--- config.mk ---
export PLATFORM = asap7
export DESIGN_NAME = pipelined_cla_addsub
export DESIGN_NICKNAME = d
export VERILOG_FILES = /design/src/rtl/pipelined_cla_addsub.sv
export SDC_FILE = /design/constraint.sdc
export NUM_CORES = 1
export LEC_CHECK = 0
export BUFFER_PORTS_ARGS = -buffer_cell BUFx2_ASAP7_75t_R
export CAP_MARGIN = 20
export CORE_MARGIN = 2
export CORE_UTILIZATION = 58
export CORNER = TC
export CTS_CLUSTER_DIAMETER = 5
export CTS_CLUSTER_SIZE = 25
export DETAILED_ROUTE_END_ITERATION = 8
export PLACE_DENSITY = 0.83
export SYNTH_ARGS = -nofsm -noshare
export SYNTH_HDL_FRONTEND = slang
export SYNTH_SLANG_ARGS = --single-unit
--- constraint.sdc ---
# times in ps, capacitances in fF
create_clock -name i_clk_1 -period 730 [get_ports i_clk_1]
set_input_delay 36.5 -clock i_clk_1 [delete_from_list [all_inputs] [get_ports i_clk_1]]
set_output_delay 36.5 -clock i_clk_1 [all_outputs]
set_load 1 [all_outputs]
--- src/rtl/pipelined_cla_addsub.sv ---
// Pipelined carry-lookahead adder/subtractor: one WIDTH/STAGES slice per cycle,
// valid/ready flow control per stage, flags produced alongside the final sum.
module pipelined_cla_addsub #(
  parameter int unsigned WIDTH  = 32,
  parameter int unsigned BLOCK  = 4,
  parameter int unsigned STAGES = 2
) (
  input  logic             i_clk_1,
  input  logic             i_rstn_1,
  input  logic             i_valid_1,
  output logic             o_ready_1,
  input  logic             i_sub_1,
  input  logic             i_cIn_1,
  input  logic [WIDTH-1:0] i_operandA_W,
  input  logic [WIDTH-1:0] i_operandB_W,
  output logic             o_valid_1,
  input  logic             i_ready_1,
  output logic [WIDTH-1:0] o_result_W,
  output logic             o_cOut_1,
  output logic             o_overflow_1,
  output logic             o_zero_1
);

  localparam int unsigned SLICE  = WIDTH / STAGES;
  localparam int unsigned GROUPS = SLICE / BLOCK;
  localparam int unsigned LAST   = STAGES - 1;

  if (STAGES < 1 || STAGES > WIDTH / BLOCK || WIDTH % (STAGES * BLOCK) != 0) begin : g_param_check
    $error("pipelined_cla_addsub: WIDTH must be a multiple of STAGES*BLOCK, 1 <= STAGES <= WIDTH/BLOCK");
  end

  // Returns {carry out of slice, carry into slice MSB, slice sum}.
  // Carries inside a group are full lookahead terms; groups chain on their group carry.
  function automatic logic [SLICE+1:0] cla_slice(input logic [SLICE-1:0] a,
                                                 input logic [SLICE-1:0] b,
                                                 input logic             cin);
    logic [SLICE-1:0] p;
    logic [SLICE-1:0] g;
    logic [SLICE:0]   c;
    logic             gen;
    logic             prop;
    logic             term;
    int unsigned      base;
    p    = a ^ b;
    g    = a & b;
    c    = '0;
    c[0] = cin;
    for (int unsigned grp = 0; grp < GROUPS; grp++) begin
      base = grp * BLOCK;
      for (int unsigned j = 0; j < BLOCK; j++) begin
        gen  = 1'b0;
        prop = 1'b1;
        for (int unsigned m = 0; m <= j; m++) begin
          term = g[base+m];
          for (int unsigned n = m + 1; n <= j; n++) term = term & p[base+n];
          gen  = gen | term;
          prop = prop & p[base+m];
        end
        c[base+j+1] = gen | (prop & c[base]);
      end
    end
    return {c[SLICE], c[SLICE-1], p ^ c[SLICE-1:0]};
  endfunction

  logic [STAGES-1:0] valid_q, valid_d;
  logic [STAGES-1:0] carry_q, carry_d;
  logic [WIDTH-1:0]  opa_q [STAGES];
  logic [WIDTH-1:0]  opa_d [STAGES];
  logic [WIDTH-1:0]  opb_q [STAGES];
  logic [WIDTH-1:0]  opb_d [STAGES];
  logic [WIDTH-1:0]  res_q [STAGES];
  logic [WIDTH-1:0]  res_d [STAGES];
  logic              ovf_q, ovf_d;
  logic              zero_q, zero_d;

  logic [STAGES:0]   stage_ready;
  logic [STAGES-1:0] src_valid;
  logic [STAGES-1:0] src_carry;
  logic [WIDTH-1:0]  src_a   [STAGES];
  logic [WIDTH-1:0]  src_b   [STAGES];
  logic [WIDTH-1:0]  src_res [STAGES];
  logic [SLICE+1:0]  slice_w;

  always_comb begin
    stage_ready[STAGES] = i_ready_1;
    for (int unsigned i = 0; i < STAGES; i++) begin
      stage_ready[LAST-i] = ~valid_q[LAST-i] | stage_ready[LAST-i+1];
    end

    // Subtraction is folded in at entry: B inverted, carry-in forced high.
    src_valid[0] = i_valid_1;
    src_carry[0] = i_sub_1 | i_cIn_1;
    src_a[0]     = i_operandA_W;
    src_b[0]     = i_sub_1 ? ~i_operandB_W : i_operandB_W;
    src_res[0]   = '0;
    for (int unsigned k = 1; k < STAGES; k++) begin
      src_valid[k] = valid_q[k-1];
      src_carry[k] = carry_q[k-1];
      src_a[k]     = opa_q[k-1];
      src_b[k]     = opb_q[k-1];
      src_res[k]   = res_q[k-1];
    end

    valid_d = valid_q;
    carry_d = carry_q;
    opa_d   = opa_q;
    opb_d   = opb_q;
    res_d   = res_q;
    ovf_d   = ovf_q;
    zero_d  = zero_q;
    slice_w = '0;
    for (int unsigned k = 0; k < STAGES; k++) begin
      if (stage_ready[k]) begin
        slice_w    = cla_slice(src_a[k][k*SLICE +: SLICE], src_b[k][k*SLICE +: SLICE], src_carry[k]);
        valid_d[k] = src_valid[k];
        carry_d[k] = slice_w[SLICE+1];
        opa_d[k]   = src_a[k];
        opb_d[k]   = src_b[k];
        res_d[k]   = src_res[k];
        res_d[k][k*SLICE +: SLICE] = slice_w[SLICE-1:0];
        if (k == LAST) begin
          ovf_d  = src_valid[k] & (slice_w[SLICE+1] ^ slice_w[SLICE]);
          zero_d = src_valid[k] & (res_d[k] == '0);
        end
      end
    end
  end

  always_ff @(posedge i_clk_1 or negedge i_rstn_1) begin
    if (!i_rstn_1) begin
      valid_q <= '0;
      carry_q <= '0;
      ovf_q   <= 1'b0;
      zero_q  <= 1'b0;
      for (int unsigned k = 0; k < STAGES; k++) begin
        opa_q[k] <= '0;
        opb_q[k] <= '0;
        res_q[k] <= '0;
      end
    end else begin
      valid_q <= valid_d;
      carry_q <= carry_d;
      ovf_q   <= ovf_d;
      zero_q  <= zero_d;
      opa_q   <= opa_d;
      opb_q   <= opb_d;
      res_q   <= res_d;
    end
  end

  assign o_ready_1    = stage_ready[0];
  assign o_valid_1    = valid_q[LAST];
  assign o_result_W   = valid_q[LAST] ? res_q[LAST] : '0;
  assign o_cOut_1     = valid_q[LAST] & carry_q[LAST];
  assign o_overflow_1 = ovf_q;
  assign o_zero_1     = zero_q;

endmodule

Word-level counts from Yosys, hierarchy flattened
Index checks and enable logic that the tools add are counted.

Register bits: 118. Bits of input ports: 70. Output and inout bits: 37. Logic and storage cells: 213.

Mux-type cells: 2. Reductions and logical operators: 1. Bitwise operators: 200.

Operator list (number): $and A1 B1 Y1 (107); $or A1 B1 Y1 (83); $mux W32 (2); $xor A16 B16 Y16 (4); $and A16 B16 Y16 (2); $logic_not A32 Y1 (1); $not A32 Y32 (1); $not A1 Y1 (2); $xor A1 B1 Y1 (1).

Depth between registers and ports, before layout
Gate-level depths: netlist of the first run.

Depth in word-level cells: 17. Mapped depth: 19. Mapped depth without buffers: 19.

Least setup slack after synthesis of the first run
OpenSTA, ideal clock, no wires.

Path kind: register -> register. Start: reg opa_q[48] (netlist bit). End: reg zero_q, in the netlist o_zero_1. Data required time: 708.1 ps. Path buffers: 0. Stages on the path, launching flop included: 20. Slack: 112.4 ps. Library setup time: 21.9 ps. Clock period less this slack: 617.6 ps. Data arrival time: 595.7 ps. Path through: DFFASRHQNx1 > MAJx2 > MAJx2 > INVx1 > FAx1 > INVx1 > FAx1 > MAJx2 > OA221x2 > OA21x2 > OR4x1 > OA31x2 > MAJx2 > FAx1 > NOR2x1 > AND5x1 > NAND2x1 > OR3x1 > NOR3x1 > AO32x1.

Longest elaborated chain between the ends: 17. Elaborated cells between the ends (all ways): 47. Classes of those cells: bitwise: 46; reduce/logical: 1.

Ends and longest elaborated chain: from (decl) (RTL line 67) `logic [WIDTH-1:0] opa_q [STAGES];`; from (signal assigned) (RTL line 145) `opa_q <= opa_d;`; $and A16 B16 Y16 (RTL line 45) `g = a & b;`; $and A1 B1 Y1 (3 in series) (RTL line 55) `for (int unsigned n = m + 1; n <= j; n++) term = term & p[base+n];`; $or A1 B1 Y1 (3 in series) (RTL line 56) `gen = gen | term;`; $or A1 B1 Y1 (RTL line 59) `c[base+j+1] = gen | (prop & c[base]);`; $and A1 B1 Y1 (RTL line 59); $or A1 B1 Y1 (RTL line 59); $and A1 B1 Y1 (RTL line 59); $or A1 B1 Y1 (RTL line 59); $and A1 B1 Y1 (RTL line 59); $or A1 B1 Y1 (RTL line 59); $xor A16 B16 Y16 * (RTL line 62) `return {c[SLICE], c[SLICE-1], p ^ c[SLICE-1:0]};`; $logic_not A32 Y1 * (RTL line 123) `zero_d = src_valid[k] & (res_d[k] == '0);`; $and A1 B1 Y1 * (RTL line 123); to (signal assigned) (RTL line 144) `zero_q <= zero_d;`; to (decl) (RTL line 74) `logic zero_q, zero_d;`.

Every way passes the cells marked *; elsewhere a longest branch is shown, timed or not. A chain may end at the register's enable or synchronous reset.

Final worst setup path of the first run
Ends and elaborated chain as after synthesis.

==> impl_metrics.yaml, run 1 <==
outcome:
  status: "finished, final reports clean"
worst_setup_path:
  reg2reg_slack_ps: 79
  cp-end-kind: "register"
  path_max_fanout: 4
  path_class: "reg -> reg"
  crit_required_ps: 776
  cp-start-kind: "register"
  r2r_end: "o_zero_1"
  rr_worst_depth: 19
  cp.arrival_ps: 697
  r2r-start: "opa_q[48]"
global_routing:
  gr-max-usage-layer: "M2"
  gr-total-overflow: 0
  grt_max_degree: 67
  track_usage_pct: 7.68
  grt_util_m4_pct: 2.79
  grt_pass1_vias: 5186
  grt_pass1_wl_um: 2620
  grtUsagem3_pct: 14.2
  grt_util_m2_pct: 17.6
route:
  avgViaCountPerCell: 6.70
  drt_iter0_markers: 186
  drc_errors: 0
  drt-pass1-iter-count: 4
  drt-wirelength-per-cell_um: 1.94
  routed_wl_um: 1640
  postRouteAntennaNets: 0
  via_count: 5646
sta:
  slew_viol_final: 0
  timing.final.ws_setup_ps: 79.2
  fin_skew_ps: 4.34
  holdWs_ps: 3.75
  min_period_ps: 651
  fmax_mhz: 1540
  fin_crit_sh_pct: 89.1
  hold_viol: 0
  rsz0062_at_grt: "no"
  fin_tns_setup_ps: 0
  worst_pin_slew_ps: 240
  relSlewSlack_pct: 25.1
  setup_viol: 0
clock_tree:
  clock_sinks: 86
  clk_latency_ps: 65
  cts_made_buffers: 9
  htreeDepth: 3
  clkTransAtPathRegs_ps: 27
  clock_tree.root_cell: "BUFx4"
  clock_path_buffers: 2
  cts_tree: "done"
cells_and_area:
  diodes: 0
  final_common_cell: "BUFx2"
  layout-drive-gt1-share_pct: 40.2
  syn_to_final_growth_pct: 18.0
  final_cell_mix: "BUFx2, DFFASRHQNx1, TIEHIx1"
  fin_nets: 836
  fin_area_um2: 98.2
min_path:
  holdPathEnd: "opa_q[53]"
  min_path_cells: 3
  hp-class: "in -> reg"
  hold_start: "i_operandA_W[21]"
place:
  portBuffers: 106
  gp_congestion: 0.547
  dpl_worst_slack_ps: 81.2
  dpl_cell_area_um2: 95.0
  hpwlAfterDp_um: 1310
power:
  p_leak_uw: 0.0612
  p_per_area_nw_per_um2: 5030
  finalPower_uw: 494
  vdd_drop_max_v: 0.00197
synthesis:
  synth_warnings: 1
  synthCells: 559
  postSynthAreaPerCell_um2: 0.149
  netlist_area_um2: 83.2
  yosysSeqAreaShare_pct: 39.2
  synth.distinct_cells: 39
  ys_seq_elements: 86
floorplan:
  die_h_um: 16.0
  floorplan.rows: 43
  coreArea_um2: 138
  die-area_um2: 255
  initial_core_util_pct: 60.3
  die_width_um: 16.0
  io-pin-count: 107
run:
  drv_cap: 0
==> cell usage after synthesis <==
library cell	number	area, µm²
DFFASRHQNx1	86	32.6
NOR2x1	82	7.17
AO21x1	65	5.69
AND2x2	35	3.06
XOR2x2	35	5.61
INVx1	34	1.49
XNOR2x2	30	4.81
AOI21x1	27	3.15
BUFx2	27	1.97
FAx1	14	2.86
MAJx2	14	1.84
OA21x2	12	1.22
NAND2x1	11	0.962
OR2x2	11	0.962
AND3x1	8	0.700
AND4x1	8	0.816
AO221x1	7	1.02
OA211x2	6	0.700
AO31x2	5	1.17
BUFx3	5	0.437
OR3x1	5	0.437
OR4x1	4	0.408
XNOR2x1	4	0.700
AND5x1	3	0.350
AO32x1	3	0.350
OA22x2	3	0.437
AOI211x1	2	0.350
NOR3x1	2	0.321
AO211x2	1	0.233
AO21x2	1	0.102
AO221x2	1	0.160
AO22x1	1	0.131
BUFx4f	1	0.117
OA221x2	1	0.233
OA31x2	1	0.219
OAI21x1	1	0.117
OR2x4	1	0.117
TIEHIx1	1	0.0437
XOR2x1	1	0.175
==> report_power, final <==
| group | switching [µW] | total, µW | internal, µW | leakage [µW] |
|---|---|---|---|---|
| Combinational | 93.8 | 204 | 110 | 0.0437 |
| Clock | 48.0 | 83.6 | 35.6 | 0.00205 |
| Sequential | 36.4 | 207 | 170 | 0.0154 |
==> logic make-up after synthesis <==
group | synth area share [%]
other | 0.0525
AO/OA/AOI/OAI | 18.4
XOR/XNOR | 13.6
adder cells (fa/ha/maj) | 5.64
buffers and inverters | 4.82
flip-flops | 39.2
AND/OR/NAND/NOR | 18.4
==> flip-flops by register name, indices dropped and copies added (netlist names) <==
name / flops
res_q: 48
opa_q: 16
opb_q: 16
carry_q: 2
valid_q: 2
o_overflow_1: 1
o_zero_1: 1
==> worst max-delay path: stages (launching register included) <==
cell and delay, ps:
DFFASRHQNx1 75, MAJx2 39, MAJx2 27, INVx1 12, FAx1 17, INVx1 17
FAx1 31, MAJx2 40, OA221x2 40, OA21x2 26, OR4x1 40, OA31x2 29
MAJx2 34, FAx1 62, NOR2x1 16, AND5x1 43, NAND2x1 10, OR3x1 32
NOR3x1 14, AO32x1 25
==> per-stage QoR <==
| step | util, % | instances |
|---|---|---|
| after floorplan | - | 644 |
| after global placement | 68.9 | 807 |
| after detailed placement | 68.9 | 807 |
| after CTS | 71.2 | 842 |
| after global routing | 71.2 | 843 |
| final | 71.2 | 843 |
==> how the worst max path moves through the flow <==
| stage | from | to | cells after the start |
|---|---|---|---|
| final | opa_q[48] | o_zero_1 | 19 |
| after detailed placement | opa_q[48] | o_zero_1 | 19 |
| after CTS | opa_q[48] | o_zero_1 | 19 |
| after global routing | opa_q[48] | o_zero_1 | 19 |
| after floorplan | opa_q[48] | o_zero_1 | 19 |
| after global placement | opa_q[48] | o_zero_1 | 19 |
==> routing by layer <==
layer  share of wire [%]  up-vias  routed length (µm)
M2                    37     3055                 599
M5                   4.8        0                  79
M6                     0        0                   0
M7                     0        -                   0
M3                    46      400                 757
M1                     -     2122                   -
M4                    12       69                 202
==> cell type report <==
type | instances | area, µm²
multi-input cells | 405 | 46.6
flip-flops and latches | 86 | 32.6
well taps | 86 | 2.51
clock buffers | 12 | 1.34
clock inverters | 4 | 0.365
repair buffers | 130 | 9.55
tie cells | 86 | 3.76
fillers | 701 | 39.7
inverters | 34 | 1.50
==> what timing repair did <==
action | in CTS | in global routing
resized for setup | 0 | 0
hold buffers | 19 | 1
setup buffers | 0 | 0
endpoints found under the hold margin | 37 | 1
No activity file was read; power rests on OpenSTA's default activity.
==> run 2, diff against run 1 <==
==> constraint.sdc (replaced) <==
# times in ps, capacitances in fF
create_clock -name i_clk_1 -period 683 [get_ports i_clk_1]
set_input_delay 68.3 -clock i_clk_1 [delete_from_list [all_inputs] [get_ports i_clk_1]]
set_output_delay 68.3 -clock i_clk_1 [all_outputs]
set_load 1 [all_outputs]
==> impl_metrics.yaml, run 2 (synthesis results as in run 1) <==
sta:
  rsz0062_at_grt: "no"
  fin_tns_setup_ps: 0
  fin_skew_ps: 3.89
  hold_viol: 0
  relSlewSlack_pct: 19.3
  worst_pin_slew_ps: 258
  fin_crit_sh_pct: 95.1
  setup_viol: 0
  fmax_mhz: 1540
  min_period_ps: 649
  slew_viol_final: 0
place:
  portBuffers: 106
  hpwlAfterDp_um: 1280
  gp_congestion: 0.549
  dp_cells: 808
cells_and_area:
  final_common_cell: "BUFx2"
  layout-drive-gt1-share_pct: 38.6
  largest_reg_flops: 48
  final_cell_mix: "BUFx2, DFFASRHQNx1, TIEHIx1"
  top_register: "res_q"
  multi_input_area_um2: 46.6
  syn_to_final_growth_pct: 16.9
  reg.largest.list: "res_q x48, opa_q x16, opb_q x16"
  regArea_um2: 32.6
  fin_nets: 817
  nFillCells: 702
  final_cells: 824
  diodes: 0
clock_tree:
  cts_made_buffers: 9
  postCtsSetupBuffers: 0
  clock_tree.root_cell: "BUFx4"
  clk_latency_ps: 64
  clock_path_buffers: 2
  clock_sinks: 86
  clkTransAtPathRegs_ps: 25
  holdBufCountCts: 0
  cts_tree: "done"
  cts_resized: 0
  htreeDepth: 3
worst_setup_path:
  path_class: "reg -> reg"
  r2r_end: "o_zero_1"
  r2r-start: "opa_q[48]"
  crit_required_ps: 730
  cp.arrival_ps: 696
  cp-start-kind: "register"
  rr_worst_depth: 19
  path_max_fanout: 4
  cp-end-kind: "register"
  startpoint: "opa_q[48]"
  reg2reg_slack_ps: 34
  critPathCapture: "o_zero_1"
route:
  drt-pass1-iter-count: 4
  drc_errors: 0
  avgViaCountPerCell: 6.70
  drt-wirelength-per-cell_um: 1.93
  postRouteAntennaNets: 0
  drt_iter0_markers: 165
  routed_wl_um: 1590
  via_count: 5520
global_routing:
  grt_util_m4_pct: 3.02
  gr-max-usage-layer: "M2"
  grt_pass1_vias: 5092
  gr-total-overflow: 0
  grt_util_m2_pct: 17.1
  grt_pass1_wl_um: 2570
  track_usage_pct: 7.51
  grtUsagem3_pct: 14.0
  grt_max_degree: 65
power:
  p_leak_uw: 0.0607
  vdd_drop_max_v: 0.00196
  p_per_area_nw_per_um2: 5530
outcome:
  status: "finished, final reports clean"
min_path:
  hp-class: "in -> async"
floorplan:
  floorplan.rows: 43
  coreArea_um2: 138
  die_h_um: 16.0
  die_width_um: 16.0
  initial_core_util_pct: 60.3
  die-area_um2: 255
  io-pin-count: 107
run:
  drv_cap: 0
[run 2: metal layers]
layer | vias up | wire, µm | part of all wire (%)
M7 | - | 0 | 0
M5 | 0 | 69 | 4.3
M1 | 2083 | - | -
M6 | 0 | 0 | 0
M4 | 58 | 196 | 12
M2 | 3016 | 597 | 38
M3 | 363 | 728 | 46
[run 2: how the worst min path moves through the flow]
stage / startpoint / to / cells past startpoint
3_3_place_gp: valid_q[0] / valid_q[1] / 1
3_5_place_dp: valid_q[0] / valid_q[1] / 1
4_1_cts: i_rstn_1 / opb_q[54] / 1
5_1_grt: i_rstn_1 / opb_q[55] / 1
2_1_floorplan: i_rstn_1 / carry_q[0] / 0
6_report: i_rstn_1 / opb_q[54] / 1
[run 2: final cells by class]
cell class	count	area share (%)
Timing Repair Buffer	111	8.53
Clock inverter	1	0.0899
Multi-Input combinational cell	405	47.9
Clock buffer	15	1.98
Tie cell	86	3.87
Inverter	34	1.54
Sequential cell	86	33.5
Tap cell	86	2.58
[run 2: worst max-delay path, cell delays in order (launching register included)]
cell and delay [ps]:
DFFASRHQNx1 75, MAJx2 39, MAJx2 27, INVx1 12
FAx1 18, INVx1 17, FAx1 31, MAJx2 40
OA221x2 39, OA21x2 26, OR4x1 41, OA31x2 29
MAJx2 34, FAx1 61, NOR2x1 16, AND5x1 43
NAND2x1 10, OR3x1 32, NOR3x1 15, AO32x1 24
[run 2: metrics by stage]
step / hold WS, ps / power, µW / worst slack (ps) / instance area (µm²) / utilization [%]
final: 3.48 / 538 / 33.8 / 97.3 / 70.5
after global routing: 0.968 / 558 / 11.3 / 97.3 / 70.5
after CTS: 4.32 / 540 / 32.7 / 97.3 / 70.5
after detailed placement: 57.8 / 442 / 35.7 / 95.3 / 69.1
after global placement: 56.0 / 438 / 51.3 / 95.3 / 69.1
after floorplan: 47.1 / 390 / 50.2 / 87.0 / -
[run 2: where the power goes]
part	total, µW	switching [µW]	internal (µW)
Sequential	221	39.3	182
Combinational	215	99.0	116
Clock	101	48.6	52.6
Total	538	187	351
==> run 3, diff against run 2 <==
- REMOVE_ABC_BUFFERS: not set -> 1
==> impl_metrics.yaml, run 3 (synthesis results as in run 1) <==
cells_and_area:
  largest_reg_flops: 48
  diodes: 0
  fin_nets: 819
  fin_area_um2: 97.2
  layout-drive-gt1-share_pct: 38.8
  reg.largest.list: "res_q x48, opa_q x16, opb_q x16"
  top_register: "res_q"
  final_cell_mix: "BUFx2, DFFASRHQNx1, TIEHIx1"
  syn_to_final_growth_pct: 16.8
  final_cells: 826
  final_common_cell: "BUFx2"
place:
  gp_congestion: 0.575
  portBuffers: 106
  hpwlAfterDp_um: 1260
  dpl_worst_slack_ps: 36.9
  dp_cells: 810
  dpl_cell_area_um2: 95.8
sta:
  fin_crit_sh_pct: 95.4
  fmax_mhz: 1530
  relSlewSlack_pct: 40.2
  hold_viol: 0
  min_period_ps: 652
  fin_skew_ps: 4.24
  setup_viol: 0
  slew_viol_final: 0
  worst_pin_slew_ps: 191
  timing.final.ws_setup_ps: 31.4
  rsz0062_at_grt: "no"
clock_tree:
  holdBufCountCts: 0
  clk_latency_ps: 65
  htreeDepth: 3
  postCtsSetupBuffers: 0
  cts_tree: "done"
  clock_sinks: 86
  clock_tree.root_cell: "BUFx4"
  cts_made_buffers: 9
  clock_path_buffers: 2
  clkTransAtPathRegs_ps: 23
  cts_resized: 0
worst_setup_path:
  path_class: "reg -> reg"
  cp-end-kind: "register"
  path_max_fanout: 4
  cp.arrival_ps: 698
  cp-start-kind: "register"
  r2r-start: "opa_q[48]"
  startpoint: "opa_q[48]"
  crit_required_ps: 729
  reg2reg_slack_ps: 31
power:
  switching_power_uw: 185
  internal_power_uw: 332
  pwr-share-seq_pct: 42.7
  vdd_drop_max_v: 0.00243
  p_per_area_nw_per_um2: 5320
  comb_power_share_pct: 42.0
  clockPowerShare_pct: 15.3
  switching_share_pct: 35.7
  p_leak_uw: 0.0608
outcome:
  status: "finished, final reports clean"
floorplan:
  die_width_um: 16.0
  initial_core_util_pct: 60.3
  die-area_um2: 255
  floorplan.rows: 43
  coreArea_um2: 138
  die_h_um: 16.0
  io-pin-count: 107
global_routing:
  track_usage_pct: 7.74
  grt_pass1_wl_um: 2640
  grt_max_degree: 57
  gr-total-overflow: 0
  grt_pass1_vias: 5283
route:
  drc_errors: 0
  wl_m4_um: 160
  avgViaCountPerCell: 6.74
  postRouteAntennaNets: 0
  routed_wl_um: 1620
  drt-pass1-iter-count: 3
  drt-wirelength-per-cell_um: 1.96
  wl_m3_um: 825
  drt_iter0_markers: 127
  via_count: 5570
  m2Wirelength_um: 551
min_path:
  hp-class: "in -> async"
run:
  drv_cap: 0
run 3: worst paths after layout:
check	end	depth (start not counted)
max	o_zero_1	19
min	opa_q[61]	1
max reg2reg	o_zero_1	19
min reg2reg	valid_q[1]	1
max in group asynchronous	opb_q[51]	2
min in group i_clk_1	opa_q[56]	2
run 3: worst max-delay path, cell delays in order (launching register included):
cell and delay, ps:
DFFASRHQNx1 74, MAJx2 38, MAJx2 27, INVx1 12
FAx1 18, INVx1 17, FAx1 30, MAJx2 40
OA221x2 39, OA21x2 26, OR4x1 40, OA31x2 30
MAJx2 34, FAx1 61, NOR2x1 17, AND5x1 44
NAND2x1 10, OR3x1 33, NOR3x1 15, AO32x1 25
run 3: layout make-up:
| cell class | instances | area, µm² |
|---|---|---|
| Clock inverter | 1 | 0.0729 |
| Timing Repair Buffer | 113 | 8.82 |
| Sequential cell | 86 | 32.6 |
| Fill cell | 702 | 40.7 |
| Inverter | 34 | 1.52 |
| Multi-Input combinational cell | 405 | 46.6 |
| Clock buffer | 15 | 1.36 |
| Tap cell | 86 | 2.51 |
| Tie cell | 86 | 3.76 |
run 3: through the flow:
stage	util, %	hold WS, ps	total power (µW)	TNS [ps]
after floorplan	-	47.1	387	-4530
after global placement	69.0	54.3	438	0
after detailed placement	69.5	55.6	442	0
after CTS	70.5	9.92	519	0
after global routing	70.5	4.35	537	0
final	70.5	8.40	517	0
run 3: routing by layer:
metal  vias up  share of wire [%]  track usage [%]
M1        2084                  -                -
M2        3069                 34             16.1
M3         345                 51             16.0
M4          72                9.9             2.82
M5           0                5.3             2.85
M6           0                  0                0
M7           -                  0                0
run 3: power groups by stage:
stage          sequential, µW  combinational [µW]  clock, µW
6_report                  221                 217       79.2
5_1_grt                   223                 229       84.5
4_1_cts                   220                 219       79.7
3_5_place_dp              224                 218          0
3_3_place_gp              224                 214          0
2_1_floorplan             221                 166          0
